File: src/rtl/cfg_bitstream_loader_if.sv
// cfg_bitstream_loader_if: valid/ready byte stream carrying the configuration bitstream
interface cfg_bitstream_loader_if;
  logic [7:0] s_data;
  logic       s_valid;
  logic       s_ready;
  modport master (output s_data, s_valid, input s_ready);
  modport slave (input s_data, s_valid, output s_ready);
endinterface

File: src/rtl/cfg_bitstream_loader.sv
// cfg_bitstream_loader: checks a framed byte bitstream and serialises each frame into the
// frame data register, then strobes the row and advances the frame-strobe counter
module cfg_bitstream_loader #(
  parameter int          FRAME_BITS = 192,
  parameter int          MAX_FRAMES = 288,
  parameter logic [15:0] SYNC_WORD  = 16'hA55A
) (
  input  logic                         config_clk,
  input  logic                         config_rst_n,
  cfg_bitstream_loader_if.slave        s,
  input  logic                         abort,
  output logic                         fd_shift,
  output logic                         fd_data,
  output logic                         rs_reset,
  output logic                         rs_incr,
  output logic                         rs_strobe,
  output logic                         busy,
  output logic                         done,
  output logic                         error,
  output logic [8:0]                   frames_loaded
);
  localparam int BYTES = FRAME_BITS / 8;
  localparam int BW = $clog2(BYTES + 1);
  typedef enum logic [3:0] {
    IDLE, SYNC1, LEN_HI, LEN_LO, CLR, LOAD, SHIFT, STROBE, INCR, CHECK, DONE, ERROR
  } state_t;
  state_t state_q, state_d;
  logic [7:0] sr_q, sr_d, csum_q, csum_d;
  logic [15:0] n_q, n_d, n_new, fl_next;
  logic [BW-1:0] byte_q, byte_d;
  logic [2:0] bit_q, bit_d;
  logic [8:0] fl_q, fl_d;
  logic done_q, done_d, err_q, err_d;
  logic fd_shift_q, fd_data_q, rs_reset_q, rs_incr_q, rs_strobe_q;
  logic acc, sync_hi, sync_lo, len_bad;
  assign s.s_ready = !(state_q inside {CLR, SHIFT, STROBE, INCR});
  assign busy = !(state_q inside {IDLE, DONE, ERROR});
  assign acc = s.s_valid & s.s_ready;
  assign sync_hi = s.s_data == SYNC_WORD[15:8];
  assign sync_lo = s.s_data == SYNC_WORD[7:0];
  assign n_new = {n_q[15:8], s.s_data};
  assign len_bad = (n_new == 16'd0) || (n_new > 16'(MAX_FRAMES));
  assign fl_next = {7'd0, fl_q} + 16'd1;
  assign fd_shift = fd_shift_q;
  assign fd_data = fd_data_q;
  assign rs_reset = rs_reset_q;
  assign rs_incr = rs_incr_q;
  assign rs_strobe = rs_strobe_q;
  assign done = done_q;
  assign error = err_q;
  assign frames_loaded = fl_q;
  always_comb begin
    state_d = state_q;
    sr_d = sr_q;
    csum_d = csum_q;
    n_d = n_q;
    byte_d = byte_q;
    bit_d = bit_q;
    fl_d = fl_q;
    done_d = done_q;
    err_d = err_q;
    case (state_q)
      IDLE, DONE, ERROR: if (acc && sync_hi) begin
        state_d = SYNC1;
        if (state_q != IDLE) begin
          done_d = 1'b0;
          err_d = 1'b0;
        end
      end
      SYNC1: if (acc) state_d = sync_lo ? LEN_HI : sync_hi ? SYNC1 : IDLE;
      LEN_HI: if (acc) begin
        n_d[15:8] = s.s_data;
        state_d = LEN_LO;
      end
      LEN_LO: if (acc) begin
        n_d[7:0] = s.s_data;
        state_d = len_bad ? ERROR : CLR;
        err_d = err_q | len_bad;
      end
      CLR: begin
        csum_d = '0;
        fl_d = '0;
        byte_d = '0;
        state_d = LOAD;
      end
      LOAD: if (acc) begin
        sr_d = s.s_data;
        csum_d = csum_q ^ s.s_data;
        byte_d = (byte_q == BW'(BYTES - 1)) ? '0 : byte_q + 1'b1;
        bit_d = '0;
        state_d = SHIFT;
      end
      // byte counter wraps to 0 on the frame's last byte, which selects the strobe
      SHIFT: begin
        bit_d = bit_q + 3'd1;
        if (bit_q == 3'd7) state_d = (byte_q == '0) ? STROBE : LOAD;
      end
      STROBE: state_d = INCR;
      INCR: begin
        fl_d = fl_q + 9'd1;
        state_d = (fl_next == n_q) ? CHECK : LOAD;
      end
      CHECK: if (acc) begin
        state_d = (s.s_data == csum_q) ? DONE : ERROR;
        done_d = s.s_data == csum_q;
        err_d = s.s_data != csum_q;
      end
      default: state_d = IDLE;
    endcase
    if (abort) begin
      state_d = IDLE;
      fl_d = fl_q;
      done_d = done_q;
      err_d = err_q;
    end
  end
  // strobe/shift outputs are registered decodes of the next state
  always_ff @(posedge config_clk) begin
    if (!config_rst_n) begin
      state_q <= IDLE;
      sr_q <= '0;
      csum_q <= '0;
      n_q <= '0;
      byte_q <= '0;
      bit_q <= '0;
      fl_q <= '0;
      done_q <= 1'b0;
      err_q <= 1'b0;
      fd_shift_q <= 1'b0;
      fd_data_q <= 1'b0;
      rs_reset_q <= 1'b0;
      rs_incr_q <= 1'b0;
      rs_strobe_q <= 1'b0;
    end else begin
      state_q <= state_d;
      sr_q <= sr_d;
      csum_q <= csum_d;
      n_q <= n_d;
      byte_q <= byte_d;
      bit_q <= bit_d;
      fl_q <= fl_d;
      done_q <= done_d;
      err_q <= err_d;
      fd_shift_q <= state_d == SHIFT;
      fd_data_q <= (state_d == SHIFT) && (state_q == LOAD ? s.s_data[0] : sr_q[bit_d]);
      rs_reset_q <= state_d == CLR;
      rs_incr_q <= state_d == INCR;
      rs_strobe_q <= state_d == STROBE;
    end
  end
endmodule

File: src/flat_wrapper.sv
// flat-port wrapper written by rule: the top's interface ports become plain ports
module cfg_bitstream_loader_flat 
#(
  parameter int          FRAME_BITS = 192,
  parameter int          MAX_FRAMES = 288,
  parameter logic [15:0] SYNC_WORD  = 16'hA55A
)
  (config_clk, config_rst_n, abort, fd_shift, fd_data, rs_reset, rs_incr, rs_strobe, busy, done, error, frames_loaded, s_s_data, s_s_valid, s_s_ready);
  cfg_bitstream_loader_if s_i ();
  input  logic config_clk;
  input  logic config_rst_n;
  input  logic abort;
  output logic fd_shift;
  output logic fd_data;
  output logic rs_reset;
  output logic rs_incr;
  output logic rs_strobe;
  output logic busy;
  output logic done;
  output logic error;
  output logic [8:0] frames_loaded;
  input wire logic [$bits(s_i.s_data)-1:0] s_s_data;
  input wire logic [$bits(s_i.s_valid)-1:0] s_s_valid;
  output wire logic [$bits(s_i.s_ready)-1:0] s_s_ready;
  assign s_i.s_data = s_s_data;
  assign s_i.s_valid = s_s_valid;
  assign s_s_ready = s_i.s_ready;
  cfg_bitstream_loader #(.FRAME_BITS(FRAME_BITS), .MAX_FRAMES(MAX_FRAMES), .SYNC_WORD(SYNC_WORD)) u_core (.config_clk(config_clk), .config_rst_n(config_rst_n), .s(s_i), .abort(abort), .fd_shift(fd_shift), .fd_data(fd_data), .rs_reset(rs_reset), .rs_incr(rs_incr), .rs_strobe(rs_strobe), .busy(busy), .done(done), .error(error), .frames_loaded(frames_loaded));
endmodule
File: config.mk
export PLATFORM = ihp-sg13g2
export DESIGN_NAME = cfg_bitstream_loader_flat
export DESIGN_NICKNAME = d
export VERILOG_FILES = /design/src/rtl/cfg_bitstream_loader_if.sv /design/src/rtl/cfg_bitstream_loader.sv /design/src/flat_wrapper.sv
export SDC_FILE = /design/constraint.sdc
export NUM_CORES = 1
export LEC_CHECK = 0
export BUFFER_PORTS_ARGS = -buffer_cell sg13g2_buf_2
export CORE_MARGIN = 22
export CORE_UTILIZATION = 55
export CTS_CLUSTER_DIAMETER = 100
export DETAILED_ROUTE_END_ITERATION = 12
export GPL_ROUTABILITY_DRIVEN = 0
export PLACE_DENSITY = 0.87
export SYNTH_ARGS = -nofsm -noshare
export SYNTH_HDL_FRONTEND = slang
export SYNTH_SLANG_ARGS = --single-unit
File: constraint.sdc
create_clock -name config_clk -period 1.6 [get_ports config_clk]
set_input_delay 0.16 -clock config_clk [delete_from_list [all_inputs] [get_ports config_clk]]
set_output_delay 0.16 -clock config_clk [all_outputs]
set_load 0.02 [all_outputs]
# == Yosys cells after proc, flatten, opt, wreduce, memory -nomap -nowiden ==
# Index checks and enable logic that the tools add are counted.
# W data, S select, Z words.
# classes
add_sub_neg,4
order_cmp,2
n_eq_ne,27
mux,33
bitwise,4
reduce_logical,23
# ops
op,count
$mux W4,11
$pmux W4 S10,1
$eq A4 B3 Y1 const B,7
$eq A4 B4 Y1 const B,5
$pmux W9 S2,1
$eq A16 B16 Y1,1
$gt A16 B9 Y1 const B,1
$logic_not A16 Y1,1
$pmux W8 S2,1
$add A9 B1 Y10 const B,1
$mux W5,2
$ne A2 B1 Y1 const B,5
$pmux W5 S2,1
$reduce_and A2 Y1,5
$add A9 B1 Y9 const B,1
$mux W1,9
$eq A4 B2 Y1 const B,2
$eq A8 B7 Y1 const B,1
$eq A8 B8 Y1,1
$eq A8 B8 Y1 const B,1
$mux W8,1
$ne A8 B8 Y1,1
$reduce_bool A4 Y1,2
$xor A8 B8 Y8,1
25 further kinds,30
# word_totals
ff_bits,60
inputBits,12
output_inout_bits,18
wordCells,108

# == Logic depth before layout (Yosys ltp) ==
# Gate-level depths: netlist of the first run.
# depth
depth_word,10
ltp_mapped,10
depth_no_buf,7

# == Worst setup path before layout of the first run ==
# Ideal clock, no wire load.
# synth_timing
path_type,register -> register
from,"register u_core.fl_q[3], in the netlist u_core.frames_loaded[3]"
to,"register u_core.rs_incr_q, in the netlist u_core.rs_incr"
setup_time_ns,0.124
t_arrival_ns,1.368
required_time_ns,1.476
path_slack_ns,0.108
path_stages_with_launch,11
n_path_buf,3
period_less_slack_ns,1.492
path_cell_list,dfrbpq_1 buf_8 and4_1 buf_8 and4_1 buf_4 mux2_1 mux2_1 nand4_1 o21ai_1 nor2b_1
# synth_between
elab_chain_len,6
# synth_rtl
item,line_no,rtl
from (decl),cfg_bitstream_loader.sv:32,"logic [8:0] fl_q, fl_d;"
from (signal assigned),cfg_bitstream_loader.sv:141,fl_q <= fl_d;
$add A9 B1 Y10,cfg_bitstream_loader.sv:43,"assign fl_next = {7'd0, fl_q} + 16'd1;"
$eq A16 B16 Y1,cfg_bitstream_loader.sv:101,state_d = (fl_next == n_q) ? CHECK : LOAD;
$mux W4,cfg_bitstream_loader.sv:101,
$pmux W4 S10,cfg_bitstream_loader.sv:62,case (state_q)
$mux W4,cfg_bitstream_loader.sv:110,if (abort) begin
$eq A4 B4 Y1,cfg_bitstream_loader.sv:147,rs_incr_q <= state_d == INCR;
to (signal assigned),cfg_bitstream_loader.sv:132,rs_incr_q <= 1'b0;
to (signal assigned),cfg_bitstream_loader.sv:147,
to (decl),cfg_bitstream_loader.sv:34,"logic fd_shift_q, fd_data_q, rs_reset_q, rs_incr_q, rs_strobe_q;"
# No other way between the ends.
# A chain may end at the register's enable or synchronous reset.

# == Worst setup path in the final report of the first run ==
# layout_timing
from,register u_core.state_q[3]
to,"register u_core.fd_data_q, in the netlist u_core.fd_data"
# layout_between
elab_chain_len,10
word_cells_on_any_way,33
cone_classes,eq/ne (12); mux (14); bitwise (1); reduce/logical (6)
# layout_rtl
item,line_no,rtl
from (decl),cfg_bitstream_loader.sv:27,"state_t state_q, state_d;"
from (signal assigned),cfg_bitstream_loader.sv:135,state_q <= state_d;
$eq A4 B3 Y1 / $eq A4 B4 Y1 (equally long branches),"cfg_bitstream_loader.sv:36, cfg_bitstream_loader.sv:62",
$reduce_bool A4 Y1,cfg_bitstream_loader.sv:36,"assign s.s_ready = !(state_q inside {CLR, SHIFT, STROBE, INCR});"
$logic_not A1 Y1,cfg_bitstream_loader.sv:36,
$and A1 B1 Y1,cfg_bitstream_loader.sv:38,assign acc = s.s_valid & s.s_ready;
$mux W3 / $logic_and A1 B1 Y1 (equally long branches),"cfg_bitstream_loader.sv:86, cfg_bitstream_loader.sv:63",
$pmux W3 S2 / $mux W4 (equally long branches),"cfg_bitstream_loader.sv:62, cfg_bitstream_loader.sv:63",
$bmux W1 S3 / $pmux W4 S10 (equally long branches),"cfg_bitstream_loader.sv:145, cfg_bitstream_loader.sv:62",
$mux W1 (implied by the code) / $mux W4 (equally long branches),"cfg_bitstream_loader.sv:145, cfg_bitstream_loader.sv:110",
$mux W1 / $eq A4 B3 Y1 (equally long branches),cfg_bitstream_loader.sv:145,fd_data_q <= (state_d == SHIFT) && (state_q == LOAD ? s.s_data[0] : sr_q[bit_d]);
$logic_and A1 B1 Y1 (*),cfg_bitstream_loader.sv:145,
to (signal assigned),cfg_bitstream_loader.sv:145,
to (decl),cfg_bitstream_loader.sv:34,
# Mark *: on every way between the ends. The rest lies on a longest branch, timed or not. The select of a mux whose other input is x is not followed.

==> impl_summary.md, run 1 <==
Routing
The antenna violation net count after detailed routing is 0. The first detailed-routing pass ran for 5 iterations. The via density per instance is 6.079.

After detailed routing, the average wire length per cell comes to 23.01 um. For this run, design rule violations remaining after detail routing come to 0. Summing over every cut layer, the via total after detailed routing is 3,453. The number of design-rule violations left by the first detailed-router iteration is 243.

The final layout contains routed wiring with a total length of 13,070 um.

STA
The final count of negative-setup-slack endpoints is 0. Setup repair after global routing left no endpoint under its margin. The final clock period utilization by the worst path is 95.19%. The worst path needs 1.523 ns of the cycle, external delays included. For the pin with the worst max-slew slack, the measured transition is 0.3642 ns.

The number of max-fanout violations in the final report is 1. The worst pin sits at a relative slew slack of 85.47%. The clock arrives with 0.004278 ns of skew. The upper clock frequency limit is 0.6566 GHz. Hold is met by 0.04436 ns. The total count of max-transition violations in the final report is 0. The hold violation total from the final report came to 0. The final total negative setup slack is 0 ns.

Clock network
TritonCTS built the clock tree. The longest clock path from root to sink contains 2 buffers. For the worst-skew pair, the clock arrives at the later sink with an insertion delay of 0.33 ns.

The clock sink count is 60. The tree is rooted in a buf_4. The clock buffer count from CTS is 17. Clock-pin slew was measured on the worst setup and hold paths at 0.03 ns. The number of H-tree levels is 4.

Worst setup path
The type of the worst setup path is flip-flop to flip-flop. The worst setup path startpoint is u_core.state_q[3]$_SDFF_PN0_. The sum of buffers and inverters on the critical path is 1. The worst setup path is captured at a flip-flop.

The reg-to-reg startpoint is u_core.state_q[3]$_SDFF_PN0_. The most numerous cell type found on the critical path is nand4_1. The highest net fanout along the worst path is 7. STA classifies the critical path startpoint as a flip-flop. The worst register-to-register path has a setup slack of 0.08 ns.

Data arrives at the worst endpoint at 1.72 ns. The cell with the largest stage delay on the worst path is dfrbpq_1. Grouping stages by cell kind, the critical path spends the most delay in simple AND/OR/NAND/NOR gates.

The delay contributed by the slowest stage of the critical path is 0.27 ns. The worst path required time is 1.80 ns. The critical path goes through buf_1 > nor2b_1 > a22oi_1 > and2_1 > nand4_1 > and4_2 > nand4_1 > nor3_2.

Job
The max-cap check violation count is 0.

GRT
The via count of the first global-routing pass came to 3,323. The wire length of the first global-routing pass is 20,870 um. For this run, the total global-route usage over all layers was measured as 7.533%. The initial antenna violation count was 0. The maximum number of pins on one net before global-route repair is 17.

Global routing finished with a remaining overflow of 0.

Yosys
By area the synthesized netlist is led by dfrbpq_1, nor2_1, nand2_1. The largest total area in the synthesized netlist belongs to dfrbpq_1. In the synthesized netlist, the number of instances is 453. The share of Yosys cell area claimed by the top area cell type is 42.23%. The number of warning messages in the yosys log is 1. The synthesized area per cell is 15.36 um^2. The most instantiated flip-flop cell in the synthesis netlist is dfrbpq_1.

The number of different library cells used by synthesis comes to 38. In this run the cell area of the synthesized design comes to 6960 um^2. The synthesis-stage register bit count is 60. Sequential elements use 42.23% of the synthesized area.

Power
For this design the ratio of total power to cell area is 421.0 nW/um^2. The reported leakage power is 316.6 nW. IR analysis of the VDD net gives a maximum drop of 0.005404 V.

Placed design
The HPWL after detailed placement is 10,100 um. Input and output buffers added on the ports amount to 29.

Outcome
The run finished, with violations left. The final reports fail on fanout limit.

Cells and area
Once layout is complete, the utilization of the core stands at 63.82%. The area of the multi-input gates is 3373 um^2. In the final layout, flip-flops and latches occupy 2941 um^2.

The commonest non-fill, non-tap cell in the layout is tiehi. The synthesis-to-layout area growth is 12.90%. Leaving out fill and tap cells, the most frequent cells in the layout are tiehi, dfrbpq_1, nor2_1.

The number of antenna diodes in the final layout is 0. The post-route netlist has 10.74% of its cells at a drive strength greater than 1. The layout has 640 filler cells.

The final net count is 578.

Die
30 I/O pins were placed. From left edge to right edge, the die measures 156.5 um. The die covers 24,490 um^2. Measured along the y axis, the die boundary spans 156.5 um. The inserted tap cell count is 0. The effective utilization at floorplan is 56.53%. The standard-cell row count is 29. The core footprint is 12,310 um^2.

Hold path
The worst hold path begins at config_rst_n. The class of the tightest hold or removal check is primary input to flip-flop.
[cell usage after synthesis, drive strengths merged (14+ instances only)]
cell type   n
mux2       15
a21oi      27
xor2       19
nor2b      15
dfrbpq     60
nand2b     21
inv        18
nor2       48
nand2      44
and2       25
buf        39
nor3       16
nand4      14
o21ai      30
[routing by layer]
metal / vias up / global-route usage, % / routed length (um)
Metal3: 164 / 10.85 / 5337
Metal2: 1543 / 20.17 / 6831
Metal5: - / 0 / 0
Metal1: 1746 / - / -
Metal4: 0 / 0.3048 / 901
[repair_timing]
| action | in CTS | in global routing |
|---|---|---|
| gates resized for setup | 0 | 3 |
| setup buffers | 0 | 5 |
| endpoints found under the setup margin | 0 | 6 |
| hold buffers | 0 | 0 |
[per-stage QoR]
step	total power [mW]	worst slack, ns	instance area [um^2]	std cells
6_report	3.309	0.07690	7858	568
5_1_grt	3.402	0.0006420	7858	568
4_1_cts	3.323	0.06277	7809	563
3_5_place_dp	2.126	0.06815	7395	542
3_3_place_gp	2.124	0.09204	7395	542
2_1_floorplan	2.119	0.1081	7388	512
[power by group]
part / total [mW] / internal, mW / switching [mW]
sequential: 2.03 / 2.03 / 0.0000269
combinational: 0.0815 / 0.0197 / 0.0618
clock: 1.20 / 0.759 / 0.439
[logic make-up (layout without fill, tap and decap cells)]
kind of cell / count (synthesis) / in the layout / share of synthesized area, %
compound gates: 77 / 77 / 11.05
mux: 16 / 16 / 4.484
xor+xnor: 23 / 23 / 4.797
simple gates: 219 / 219 / 28.03
buf+inv: 57 / 113 / 9.307
flops: 60 / 60 / 42.23
other cells: 1 / 60 / 0.1043
[worst paths after layout]
check | end | depth (start not counted)
setup reg to reg | u_core.fd_data$_SDFF_PN0_ | 8
hold reg to reg | u_core.n_q[11]$_SDFFE_PN0P_ | 2
hold / removal | u_core.sr_q[1]$_SDFFE_PN0P_ | 2
setup / recovery | u_core.fd_data$_SDFF_PN0_ | 8
[state kept, by name, indices dropped and copies added (netlist names)]
signal	count
u_core.error	1
u_core.rs_strobe	1
u_core.rs_reset	1
u_core.state_q	4
u_core.csum_q	8
u_core.frames_loaded	9
u_core.fd_shift	1
u_core.n_q	16
u_core.bit_q	3
u_core.sr_q	8
u_core.rs_incr	1
u_core.fd_data	1
u_core.byte_q	5
u_core.done	1
[layout make-up]
type	instances	area share, %
multi-input cells	335	42.92
flip-flops and latches	60	37.43
repair buffers	74	7.596
tie cells	60	5.541
clock buffers	17	4.987
inverters	18	1.247
clock inverters	4	0.2771
No activity file was read; power rests on OpenSTA's default activity.
==> run 2, diff against run 1 <==
--- a/config.mk
+++ b/config.mk
@@ -6,7 +6,7 @@
 export NUM_CORES = 1
 export LEC_CHECK = 0
 export BUFFER_PORTS_ARGS = -buffer_cell sg13g2_buf_2
-export CORE_MARGIN = 22
+export CORE_MARGIN = 20
 export CORE_UTILIZATION = 55
 export CTS_CLUSTER_DIAMETER = 100
 export DETAILED_ROUTE_END_ITERATION = 12
==> impl_summary.md, run 2 (synthesis gave the netlist of run 1 again) <==
GRT
Entering global routing, the biggest net connects 17 pins. The via count of the first global-routing pass is 3,390. The total grt overflow is 0.

The wire length of the first global-routing pass is 21,000 um. Global routing used 7.843% of the available tracks. The initial antenna violation count is 0.

Routing
The total wirelength of the detailed-routed design is 12,990 um. The via count is 3,461. The detailed-router iteration count before antenna repair is 5. The antenna violation net count after detailed routing is 0. In the routed design, unresolved DRC markers number 0. In the routed layout, each cell is associated on average with a via count of 6.126. The detailed-route wire length per cell is 22.99 um. The number of design-rule violations left by the first detailed-router iteration is 270.

Clock network
The clock net in this run drives a total of 60 sinks. The TritonCTS clock tree is done. The H-tree was split into 4 levels. The cell sitting at the root of the clock tree is a buf_4.

After clock tree synthesis, the clock-pin slew on the worst setup and hold paths is 0.03 ns. TritonCTS created 17 clock buffers. The clock latency on the worst-skew pair is 0.34 ns. The maximum number of buffers from clock root to sink is 2. After clock tree synthesis, the flow added hold-fix buffers numbering 0.

STA
The final clock period utilization by the worst path is 96.49%. The tightest hold path in the finished design has a slack of 0.05044 ns. The time the final worst path needs with I/O delays and setup is 1.544 ns. Static timing analysis puts the maximum clock frequency at 0.6477 GHz.

The final count of negative-setup-slack endpoints is 0. The number of max-fanout violations in the final report is 1. The slew at the pin closest to its max-slew limit is 0.3136 ns. The total count of max-transition violations in the final report is 0. The hold violation total from the final report is 0. The max-slew headroom at the worst pin is 87.49%. The final worst clock skew is 0.005626 ns.

Worst setup path
The worst setup path is of the flip-flop to flip-flop kind. STA puts the critical path data arrival time at 1.76 ns. The worst setup path is captured at a flip-flop. The nature of the critical path startpoint is a flip-flop. Of all nets on the critical path, the largest fanout is 8. The critical path goes through nand3b_1 > nor2b_1 > a221oi_1 > mux4_1 > or2_1 > a21oi_1 > nor3_2. The cell with the largest stage delay on the worst path is mux4_1. The delay contributed by the slowest stage of the critical path is 0.31 ns. The worst path required time is 1.81 ns.

Cells and area
Relative to the synthesized area, the layout overhead comes to 12.83%. Cells with a size suffix above 1 make up 11.15% of the layout. Counting flops per register, the top entry is u_core.n_q. Counting the fill cells in the layout gives 650. The final net count is 575. Leaving out fill and tap cells, the most frequent cell in the layout is tiehi.

The antenna cell count is 0. The library cells used most frequently in the layout, excluding fill and tap cells, are tiehi, dfrbpq_1, nor2_1. The register with the most flip-flops in the layout has 16 of them.

The total non-filler cell area in the finished layout is 7853 um^2.

Power
Dividing total power by cell area gives a power density of 420.6 nW/um^2. The reported leakage power is 314.5 nW. The worst-case IR drop observed on VDD is 0.009359 V.

Die
The die is 152.5 um wide. In this run the core area contains 29 standard-cell rows. The die is 152.5 um tall. The floorplan step defined a die boundary enclosing 23,250 um^2. The effective utilization at floorplan is 56.53%.

The inserted tap cell count is 0. The I/O pin count is 30. The core footprint is 12,310 um^2.

Outcome
The final reports fail on fanout limit. The run finished, with violations left.

Placed design
Once detailed placement completed, the half-perimeter wirelength came to 10,100 um. Once placement finished, the instance area stood at 7395 um^2. The count of input and output buffers is 29.

Hold path
The path class of the tightest hold or removal check is primary input to flip-flop.

Job
The max-cap check violation count is 0.
## run 2: area by class of cell
| cell class | count | area, um^2 | share of cell area [%] |
|---|---|---|---|
| sequential | 60 | 2941 | 37.45 |
| tie | 60 | 435.5 | 5.545 |
| clock buffer | 17 | 391.9 | 4.991 |
| multi-input combinational | 335 | 3384 | 43.09 |
| clock inverter | 4 | 21.77 | 0.2773 |
| timing repair buffer | 71 | 580.6 | 7.394 |
| inverter | 18 | 97.98 | 1.248 |
## run 2: worst paths after layout
| kind | startpoint | to | slack (ns) | cells after the start |
|---|---|---|---|---|
| max | u_core.state_q[2]$_SDFF_PN0_ | u_core.fd_data$_SDFF_PN0_ | 0.06 | 7 |
| min | s_s_data[5] | u_core.sr_q[5]$_SDFFE_PN0P_ | 0.05 | 3 |
| max reg2reg | u_core.state_q[2]$_SDFF_PN0_ | u_core.fd_data$_SDFF_PN0_ | 0.06 | 7 |
| min reg2reg | u_core.sr_q[5]$_SDFFE_PN0P_ | u_core.sr_q[5]$_SDFFE_PN0P_ | 0.30 | 2 |
## run 2: through the flow
step	total power, mW	setup TNS (ns)	utilization (%)	std cells	setup WS [ns]
after detailed placement	2.126	-0.01492	60.06	542	-0.01492
final	3.303	0	63.78	565	0.05617
after global placement	2.125	0	60.06	542	0.1242
after CTS	3.319	0	63.42	563	0.03383
after floorplan	2.119	0	-	512	0.1081
after global routing	3.388	-0.01223	63.78	565	-0.01223
## run 2: what timing repair did
action,CTS,global route
setup buffers,0,2
endpoints found under the setup margin,0,7
gates resized for setup,0,5
## run 2: critical path: cells and delay by family (launching register included)
kind	cells	cell delay, ns
DFF	1	0.28
AOI/OAI and AO/OA	2	0.33
and+or+nand+nor	4	0.51
muxes	1	0.31
## run 2: where the power goes
group          switching, mW  internal (mW)
combinational         0.0617         0.0200
sequential         0.0000200           2.03
clock                  0.432          0.760
total                  0.494           2.81
## run 2: metal layers
metal	GRT usage [%]	part of all wire [%]	wire [um]
Metal4	0.2544	4.9	630
Metal3	11.32	42	5392
Metal5	0	0.015	2
Metal2	21.04	54	6962
